===== src/rtl/signal_edge_logger.sv =====
// signal_edge_logger
//   Watches a single synchronous signal and logs every transition as
//   {new_level, timestamp} into a small FIFO that a host drains through a
//   valid/ready port.
//
// Ports
//   clk        : clock, all logic on posedge
//   rst_n      : asynchronous active-low reset
//   en         : log detected edges when high
//   sig_in     : monitored signal (already synchronous to clk)
//   evt_valid  : FIFO non-empty, head event presented on evt_data
//   evt_ready  : host accepts the head when evt_valid && evt_ready
//   evt_data   : {level, timestamp} of the head event
//   evt_count  : number of stored events (0..DEPTH)
//   overflow   : sticky, an edge was dropped because the FIFO was full
//   clr_ovf    : single-cycle pulse clearing overflow
module signal_edge_logger #(
  parameter int TS_W  = 16,
  parameter int DEPTH = 8
) (
  input  logic                     clk,
  input  logic                     rst_n,
  input  logic                     en,
  input  logic                     sig_in,
  output logic                     evt_valid,
  input  logic                     evt_ready,
  output logic [TS_W:0]            evt_data,
  output logic [$clog2(DEPTH):0]   evt_count,
  output logic                     overflow,
  input  logic                     clr_ovf
);

  localparam int AW = $clog2(DEPTH);
  localparam int CW = AW + 1;

  logic            sig_q;
  logic [TS_W-1:0] ts_q;
  logic [AW-1:0]   wr_q, rd_q, rd_d;
  logic [CW-1:0]   cnt_q, cnt_d;
  logic            ovf_q, ovf_d;
  logic [TS_W:0]   head_q, head_d;
  logic [TS_W:0]   mem_q [DEPTH];

  logic            want, full, push, pop;
  logic [TS_W:0]   push_data;

  always_comb begin
    want      = (sig_in != sig_q) && en;
    full      = (cnt_q == CW'(DEPTH));
    pop       = (cnt_q != '0) && evt_ready;
    push      = want && (!full || pop);
    push_data = {sig_in, ts_q};
    rd_d      = rd_q + AW'(pop);

    cnt_d = cnt_q;
    if (push && !pop)      cnt_d = cnt_q + CW'(1);
    else if (pop && !push) cnt_d = cnt_q - CW'(1);

    // A drop sets the flag even when clr_ovf arrives in the same cycle.
    ovf_d = ovf_q;
    if (clr_ovf)                 ovf_d = 1'b0;
    if (want && full && !pop)    ovf_d = 1'b1;

    // The head register tracks mem[rd_d]; when the slot becoming head is the
    // one being written this cycle (empty FIFO, or a single entry popped
    // while pushing), the incoming event is forwarded instead.
    if (push && (wr_q == rd_d)) head_d = push_data;
    else                        head_d = mem_q[rd_d];
  end

  always_ff @(posedge clk) begin
    if (push) mem_q[wr_q] <= push_data;
  end

  always_ff @(posedge clk or negedge rst_n) begin
    if (!rst_n) begin
      sig_q  <= 1'b0;
      ts_q   <= '0;
      wr_q   <= '0;
      rd_q   <= '0;
      cnt_q  <= '0;
      ovf_q  <= 1'b0;
      head_q <= '0;
    end else begin
      sig_q  <= sig_in;
      ts_q   <= ts_q + TS_W'(1);
      if (push) wr_q <= wr_q + AW'(1);
      rd_q   <= rd_d;
      cnt_q  <= cnt_d;
      ovf_q  <= ovf_d;
      head_q <= head_d;
    end
  end

  assign evt_valid = (cnt_q != '0);
  assign evt_data  = head_q;
  assign evt_count = cnt_q;
  assign overflow  = ovf_q;

endmodule


===== config.mk =====
export PLATFORM = ihp-sg13g2
export DESIGN_NAME = signal_edge_logger
export DESIGN_NICKNAME = d
export VERILOG_FILES = /design/src/rtl/signal_edge_logger.sv
export SDC_FILE = /design/constraint.sdc
export NUM_CORES = 1
export LEC_CHECK = 0
export BUFFER_PORTS_ARGS = -buffer_cell sg13g2_buf_2
export CAP_MARGIN = 30
export CELL_PAD_IN_SITES_DETAIL_PLACEMENT = 0
export CELL_PAD_IN_SITES_GLOBAL_PLACEMENT = 1
export CORE_ASPECT_RATIO = 0.7
export CORE_MARGIN = 18
export CORE_UTILIZATION = 47
export CTS_CLUSTER_SIZE = 4
export DETAILED_ROUTE_END_ITERATION = 8
export PLACE_DENSITY = 0.86
export REMOVE_ABC_BUFFERS = 1
export SLEW_MARGIN = 20
export SYNTH_ARGS = -nofsm -noshare
export SYNTH_HDL_FRONTEND = slang
export SYNTH_SLANG_ARGS = --single-unit

===== constraint.sdc =====
create_clock -name clk -period 1.4 [get_ports clk]
set_input_delay 0.07 -clock clk [delete_from_list [all_inputs] [get_ports clk]]
set_output_delay 0.07 -clock clk [all_outputs]
set_load 0.005 [all_outputs]

==> flow_summary.toml, run 1 <==
[outcome]
status = "complete, but fails checks"
violations = "fanout limit, setup timing"

[power_and_ir_drop]
pwr_density_cell_mw_per_mm2 = 921
power_frac_clock = 0.257
seqPwrFrac = 0.457
intPower_w = 0.0150
p_sw_frac = 0.246
vdd_ir_drop_max_uv = 29000
p_leak_nw = 1020
switching_power_w = 0.00488
comb_power_share = 0.286

[floorplan]
die-area_mm2 = 0.0516
taps = 0
fp.dieW_um = 264
core_mm2 = 0.0353
initial_core_util = 0.485
die_y_um = 196
row_count = 41
ios = 29

[timing]
rsz0062_at_grt = "yes"
relSlewSlack = 0.842
setup_tns_ns = -0.192
drv_slew = 0
period_minus_slack_ns = 1.46
hold_viol = 0
layout_setup_ws_ns = -0.0577
worstMarginPinSlew_ns = 0.396
setup-violations-final = 13
clock_skew_ns = 0.00550
drv_fanout = 1
max_freq_mhz = 686
period_share = 1.04

[clock_tree]
clk_pin_slew_ns = 0.03
root_buffer = "buf_8"
htree_levels = 5
clock_latency_ns = 0.37
numCtsBuffers = 49
cts.sinks = 181
clockBufferDepth = 3
cts_tree = "done"

[routing]
drc_errors = 0
vias = 7357
firstDrtPassIters = 4
final_antenna_net_count = 0
viasPerCell = 6.10
wl_per_cell_um = 28.7
wl_um = 34600
drt_iter0_drc = 404

[worst_hold_path]
hp-class = "input port to register"

[logic_synthesis]
ys_ff_latch = 181
synthCells = 879
syn_area_per_cell_um2 = 19.5
synthFlopType = "dfrbpq_1"
syn-cell-area_mm2 = 0.0171
synthDistinctLibCells = 35
ys_warn_count = 1
synth_seq_area_share = 0.518

[flow_run]
cap_violations = 0

[global_route]
grtUsageTotal = 0.0897
grt_remaining_overflow = 0
grt_pass1_wl_um = 54400
grt_start_max_net_pins = 17
grt_pass1_vias = 7752
antenna_found_initial = 0

[placed_design]
hpwl_um = 25200
gp_congestion = 0.455
dpl_cell_area_mm2 = 0.0194
portBuffers = 28

[cells_and_area]
drive_above_1_share = 0.165
final_core_util = 0.611
syn_to_final_growth_pct = 26.0
num_antenna_cells = 0
design_area_mm2 = 0.0215
final_nets = 1203

[worst_setup_path]
crit_arrival_ns = 1.71
worstPathMaxFanout = 8
start_kind = "register"
end_kind = "register"
worstPathRequired_ns = 1.66
crit_type = "register to register"
==> cell type report <==
type	instances	area [um^2]
multi-input cells	590	7460
clock buffers	49	1500
fillers	1734	13700
flip-flops and latches	181	8870
inverters	18	111
clock inverters	11	59.9
repair buffers	221	2550
tie cells	136	987
==> cells by family (layout without fill, tap and decap cells) <==
family,count (synthesis),count (layout),share of synthesized area
mux,184,184,0.195
xor+xnor,24,24,0.0204
simple gates,264,264,0.143
flops,181,181,0.518
buf+inv,107,299,0.0544
compound gates,118,118,0.0678
other cells,1,136,0.000424
==> layer usage <==
metal | vias to the layer above | routed length (um) | global-route usage
Metal5 | - | 0 | 0
Metal4 | 0 | 689 | 0.00116
Metal3 | 164 | 17700 | 0.170
Metal2 | 3397 | 16200 | 0.188
Metal1 | 3796 | - | -
==> path summary, 6_finish.rpt <==
kind                               from  slack (ns)  cells after the start            to
max                        evt_count[3]       -0.06                      9  evt_data[13]
min                                  en        0.05                      5       wr_q[0]
max reg2reg                evt_count[3]       -0.06                      9  evt_data[13]
min reg2reg                 mem_q[5][7]        0.29                      2   mem_q[5][7]
max in group asynchronous         rst_n        0.58                      4       ts_q[0]
min in group asynchronous         rst_n        0.33                      2         sig_q
==> stage by stage <==
stage               hold WS, ns  power (W)  instances  setup slack, ns
finish                   0.0472     0.0198       1206          -0.0577
global route             0.0483     0.0207       1206           -0.122
CTS                     0.00390     0.0197       1199         -0.00403
detailed placement        0.200     0.0144       1126          -0.0934
global placement          0.200     0.0142       1126          -0.0803
floorplan                 0.102     0.0124        925            -1.53
==> flip-flops by register name, indices dropped and copies added (netlist names) <==
name       count
evt_count      4
evt_data      17
mem_q        136
overflow       1
rd_q           3
sig_q          1
ts_q          16
wr_q           3
==> timing repair <==
action,in CTS,in global routing
setup buffers,9,7
hold endpoints to repair,6,0
hold buffers,4,0
endpoints found under the setup margin,34,113
pin swaps,17,28
gates resized for setup,32,26
==> Yosys cell counts, types with 15 or more instances <==
master    number  area [um^2]
inv_1         17         92.5
nor3_1        29          263
nor2_1        28          203
a21oi_1       49          445
nor2b_1       18          163
nand2_1       45          327
buf_2         29          263
o21ai_1       48          435
nor4_1        15          163
nand4_1       36          392
mux2_1       184         3340
nand3_1       43          390
nand2b_1      17          154
buf_1         46          334
xnor2_1       15          218
dfrbpq_1     181         8870
==> power groups by stage <==
stage / Clock, W / Combinational [W] / Sequential [W]
6_report: 0.00510 / 0.00568 / 0.00907
5_1_grt: 0.00536 / 0.00616 / 0.00916
4_1_cts: 0.00512 / 0.00550 / 0.00906
3_5_place_dp: 0 / 0.00525 / 0.00911
3_3_place_gp: 0 / 0.00514 / 0.00909
2_1_floorplan: 0 / 0.00315 / 0.00922
==> cells in the final DEF, fill, tap and decap left out, types with 12 or more instances in the layout <==
cell type | synthesis | routed
buf_16 | 0 | 19
buf_8 | 3 | 66
o21ai_1 | 48 | 48
a21oi_1 | 49 | 42
nand3_1 | 43 | 43
buf_2 | 29 | 59
a221oi_1 | 12 | 12
buf_1 | 46 | 102
tiehi | 1 | 136
buf_4 | 11 | 20
inv_1 | 17 | 28
or2_1 | 12 | 12
xnor2_1 | 15 | 15
mux2_1 | 184 | 184
nand2_1 | 45 | 44
nor3_1 | 29 | 26
nor2_1 | 28 | 27
nand4_1 | 36 | 36
dfrbpq_1 | 181 | 178
nand2b_1 | 17 | 17
==> worst max-delay path: stages (launching register included) <==
cell and delay [ns]:
dfrbpq_2 0.19, nor4_2 0.19, buf_8 0.14, nor2_2 0.08
buf_2 0.11, buf_8 0.08, nand4_1 0.04, nand4_1 0.16
or4_1 0.24, mux2_1 0.11
(Power assumes the default switching activity.)
==> run 2, diff against run 1 <==
Settings changed: CORE_UTILIZATION 47 to 45, PLACE_DENSITY 0.86 to 0.83.
==> run 2 against run 1 <==
Net effect: the flow finishes with violations (fanout limit); critical path type unchanged; die area up 3.7%; largest power group unchanged; global-route usage down 0.27 points; worst hold slack better by 0.089 ns; sequential share of layout area up 0.22 points.
==> flow_summary.toml, run 2 (synthesis results as in run 1) <==
[cells_and_area]
final_cell_mix = "mux2_1, dfrbpq_1, tiehi"
largest_reg_flops = 136
layout_commonest_cell = "mux2_1"
regMostFlops = "mem_q"
syn_to_final_growth_pct = 25.3
final_nets = 1199
drive_above_1_share = 0.157
num_antenna_cells = 0
final_core_util = 0.581

[outcome]
violations = "fanout limit"
status = "complete, but fails checks"

[timing]
rsz0062_at_grt = "yes"
relSlewSlack = 0.874
max_freq_mhz = 717
setup_tns_ns = 0
worstMarginPinSlew_ns = 0.315
period_minus_slack_ns = 1.39
hold_slack_ns = 0.136
hold_viol = 0
setup-violations-final = 0
drv_slew = 0
drv_fanout = 1
period_share = 0.996
clock_skew_ns = 0.00579
layout_setup_ws_ns = 0.00517

[floorplan]
row_count = 42
die-area_mm2 = 0.0536
fp.dieW_um = 269
initial_core_util = 0.464
die_y_um = 199
taps = 0
core_mm2 = 0.0369
ios = 29

[power_and_ir_drop]
switching_power_w = 0.00480
p_leak_nw = 1130
seqPwrFrac = 0.461
p_sw_frac = 0.244
power_frac_clock = 0.260
total_power_w = 0.0197
comb_power_share = 0.279
vdd_ir_drop_max_uv = 30100
pwr_density_cell_mw_per_mm2 = 918
intPower_w = 0.0149

[global_route]
grt_start_max_net_pins = 17
grtUsageTotal = 0.0871
grt_pass1_wl_um = 53800
grt_pass1_vias = 7812
grt_remaining_overflow = 0
antenna_found_initial = 0

[clock_tree]
clock_latency_ns = 0.37
numCtsBuffers = 49
clockBufferDepth = 3
cts.sinks = 181
root_buffer = "buf_8"
cts_tree = "done"
clk_pin_slew_ns = 0.03
htree_levels = 5

[placed_design]
portBuffers = 28
place_ws_ns = -0.209
gp_congestion = 0.469
hpwl_um = 25600

[flow_run]
cap_violations = 0

[worst_setup_path]
end_kind = "register"
path_delay_family = "buffers and inverters"
worstPathMaxFanout = 8
worstPathRequired_ns = 1.65
reg2reg_setup_slack_ns = 0.005
start_kind = "register"
cp_cell_sequence = "buf_8, buf_2, buf_1, or2_1, a21oi_1, nor3_1, a21oi_1, nor4_1, mux2_1"
r2r-start = "rd_q[2]"
max_stage_delay_ns = 0.22
crit_type = "register to register"
crit_start = "rd_q[2]"
cp_common_cell = "a21oi_1"
crit_buf_inv = 3
timing.critical_path.slowest_stage_cell = "dfrbpq_1"
crit_arrival_ns = 1.65
r2r_end = "evt_data[14]"
r2r_cells = 9

[routing]
drc_errors = 0
drt-metal2-wl_um = 15800
wl_per_cell_um = 28.7
dr_wl_metal4_um = 1020
wl_um = 34400
viasPerCell = 6.04
drt_iter0_drc = 321
dr_wl_metal3_um = 17600
firstDrtPassIters = 5
vias = 7257
final_antenna_net_count = 0

[worst_hold_path]
min_to = "rd_q[1]"
hp-class = "input port to register"
min_path_cells = 5
min_from = "evt_ready"
run 2: changes by cell type in the layout (fill, tap and decap cells not counted), sizes merged:
cell / change
buf: -5
dlygate4sd3: +1
run 2: worst max-delay path by stage:
stage | end | slack, ns | cells past startpoint
finish | evt_data[14] | 0.005 | 9
global route | evt_data[15] | -0.10 | 10
CTS | evt_data[15] | -0.003 | 10
detailed placement | evt_data[7] | -0.21 | 8
global placement | evt_data[7] | -0.20 | 8
floorplan | evt_data[0] | -1.53 | 5
run 2: what timing repair did:
item                                    in CTS  in global routing
gates resized for setup                     19                 20
setup buffers                                4                  7
cloned                                       0                  0
pin swaps                                    7                  8
hold endpoints to repair                     6                  0
hold buffers                                 5                  0
endpoints found under the setup margin      32                 86
run 2: cell type report:
| type | count | area (um^2) |
|---|---|---|
| clock buffers | 49 | 1500 |
| clock inverters | 11 | 59.9 |
| fillers | 1861 | 15500 |
| inverters | 18 | 112 |
| multi-input cells | 590 | 7400 |
| flip-flops and latches | 181 | 8870 |
| tie cells | 136 | 987 |
| repair buffers | 217 | 2490 |
run 2: worst register-to-register path, stage delays in order (launching register included):
cell	delay (ns)
dfrbpq_1	0.22
buf_8	0.12
buf_2	0.12
buf_1	0.17
or2_1	0.12
a21oi_1	0.03
nor3_1	0.09
a21oi_1	0.10
nor4_1	0.17
mux2_1	0.13
run 2: power groups by stage:
stage                     Combinational, W  Clock, W  Sequential, W
after floorplan                    0.00315         0        0.00922
after global placement             0.00511         0        0.00909
after detailed placement           0.00520         0        0.00910
after CTS                          0.00534   0.00516        0.00906
after global routing               0.00598   0.00541        0.00915
final                              0.00549   0.00512        0.00907
run 2: routing by layer:
layer | up-vias | track usage | share of wire
Metal5 | - | 0 | 0
Metal4 | 0 | 0.00189 | 0.029
Metal3 | 149 | 0.163 | 0.51
Metal2 | 3326 | 0.186 | 0.46
Metal1 | 3782 | - | -
run 2: through the flow:
| step | cells | instance area (um^2) |
|---|---|---|
| CTS | 1195 | 21300 |
| global route | 1202 | 21400 |
| global placement | 1126 | 19500 |
| detailed placement | 1126 | 19500 |
| floorplan | 925 | 17300 |
| finish | 1202 | 21400 |
==> run 3, diff against run 2 <==
Settings changed: CORE_ASPECT_RATIO 0.7 to 1.5.
==> run 3 against run 2 <==
Net effect: flip-flop and latch count stayed put; largest power group unchanged; non-clock buffer count is 8 higher; total power is 2.1% higher; clock power hardly changed; fmax is 0.70% lower; cell count is 0.67% higher; routed wire length is 0.52% lower; the flow finishes with violations (fanout limit, setup timing); critical path type unchanged; worst hold slack better by 0.072 ns; utilization is 0.65 points higher; die area is 0.12% higher.
==> flow_summary.toml, run 3 (synthesis results as in run 1) <==
[outcome]
status = "complete, but fails checks"
violations = "fanout limit, setup timing"

[power_and_ir_drop]
switching_power_w = 0.00498
power_frac_clock = 0.255
comb_power_share = 0.296
p_sw_frac = 0.248
pwr_density_cell_mw_per_mm2 = 919
seqPwrFrac = 0.450
vdd_ir_drop_max_uv = 15600
intPower_w = 0.0151
p_leak_nw = 1130

[routing]
wl_per_cell_um = 28.3
firstDrtPassIters = 4
vias = 7452
viasPerCell = 6.16
wl_um = 34300
final_antenna_net_count = 0
drc_errors = 0
drt_iter0_drc = 478

[timing]
drv_slew = 0
period_share = 1.00
hold_slack_ns = 0.208
period_minus_slack_ns = 1.40
layout_setup_ws_ns = -0.00466
setup-violations-final = 2
setup_tns_ns = -0.00847
relSlewSlack = 0.881
clock_skew_ns = 0.00889
worstMarginPinSlew_ns = 0.297
max_freq_mhz = 712
rsz0062_at_grt = "yes"
hold_viol = 0
drv_fanout = 1

[worst_setup_path]
crit_type = "register to register"
worstPathRequired_ns = 1.64
cp_common_cell = "buf_8"
timing.critical_path.slowest_stage_cell = "nor4_2"
max_stage_delay_ns = 0.19
cp_cell_sequence = "nor4_2, buf_8, nor3_1, buf_8, buf_8, nor3_1, a21oi_2, nor4_2, mux2_1"
worstPathMaxFanout = 7
crit_start = "evt_count[0]"
crit_arrival_ns = 1.65
end_kind = "register"
start_kind = "register"
path_delay_family = "simple AND/OR/NAND/NOR gates"
crit_buf_inv = 3
r2r-start = "evt_count[0]"

[cells_and_area]
multi_input_area_mm2 = 0.00761
final-seq-area_mm2 = 0.00887
nFillCells = 1890
num_antenna_cells = 0
final_nets = 1207
drive_above_1_share = 0.183
final_cell_mix = "mux2_1, dfrbpq_1, tiehi"
syn_to_final_growth_pct = 27.9
largest_reg_flops = 136
design_area_mm2 = 0.0219
layout_commonest_cell = "mux2_1"
regMostFlops = "mem_q"

[worst_hold_path]
min_from = "sig_in"
hp-class = "input port to register"

[placed_design]
dpl_cell_area_mm2 = 0.0195
portBuffers = 28
place_ws_ns = -0.0623
gp_congestion = 0.458
hpwl_um = 24700

[floorplan]
core_mm2 = 0.0372
ios = 29
die_y_um = 275
initial_core_util = 0.459
die-area_mm2 = 0.0536
fp.dieW_um = 195
row_count = 62
taps = 0

[clock_tree]
numCtsBuffers = 49
clock_latency_ns = 0.37
htree_levels = 5
clk_pin_slew_ns = 0.03
cts_tree = "done"
root_buffer = "buf_8"
cts.sinks = 181
clockBufferDepth = 3

[global_route]
grt_start_max_net_pins = 17
grt_pass1_vias = 7204
grtUsageTotal = 0.0833
grt_remaining_overflow = 0
antenna_found_initial = 0
grt_pass1_wl_um = 51600

[flow_run]
cap_violations = 0
run 3: cell count changes in the layout (fill, tap and decap cells not counted), sizes merged:
| cell | previous run | this run |
|---|---|---|
| buf | 261 | 269 |
run 3: power by group through the flow:
stage	Clock (W)	Combinational [W]	Sequential, W
5_1_grt	0.00536	0.00645	0.00913
3_3_place_gp	0	0.00529	0.00907
6_report	0.00512	0.00594	0.00904
3_5_place_dp	0	0.00536	0.00910
2_1_floorplan	0	0.00315	0.00922
4_1_cts	0.00514	0.00554	0.00904
run 3: layout make-up:
class                           instances  share of cell area
Sequential cell                       181               0.405
Multi-Input combinational cell        590               0.348
Tie cell                              136              0.0451
Inverter                               18             0.00481
Clock inverter                         11             0.00274
Timing Repair Buffer                  225               0.125
Clock buffer                           49              0.0688
run 3: what timing repair did:
item                       4_1_cts  5_1_grt
hold buffers                     5        0
pin swaps                        6       33
hold endpoints to repair         8        0
resized for setup               23       56
setup endpoints to repair       76      134
setup buffers                    3       20
run 3: layer usage:
layer   vias up  GRT usage  routed length, um
Metal5        -          0                  0
Metal4        0    0.00131               1570
Metal3      227      0.112              13100
Metal2     3437      0.234              19600
Metal1     3788          -                  -
run 3: path summary, 6_finish.rpt:
path	end	slack, ns	cells after the start
worst max-delay path	evt_data[10]	-0.005	9
worst min-delay path	sig_q	0.21	2
worst max register to register	evt_data[10]	-0.005	9
worst min register to register	mem_q[7][7]	0.28	2
max in group asynchronous	evt_data[11]	0.67	3
min in group asynchronous	ts_q[12]	0.36	2
run 3: per-stage QoR:
| step | util | instances | total power (W) |
|---|---|---|---|
| after detailed placement | 0.524 | 1124 | 0.0145 |
| after floorplan | - | 925 | 0.0124 |
| after global routing | 0.588 | 1210 | 0.0209 |
| final | 0.588 | 1210 | 0.0201 |
| after global placement | 0.524 | 1124 | 0.0144 |
| after CTS | 0.573 | 1192 | 0.0197 |
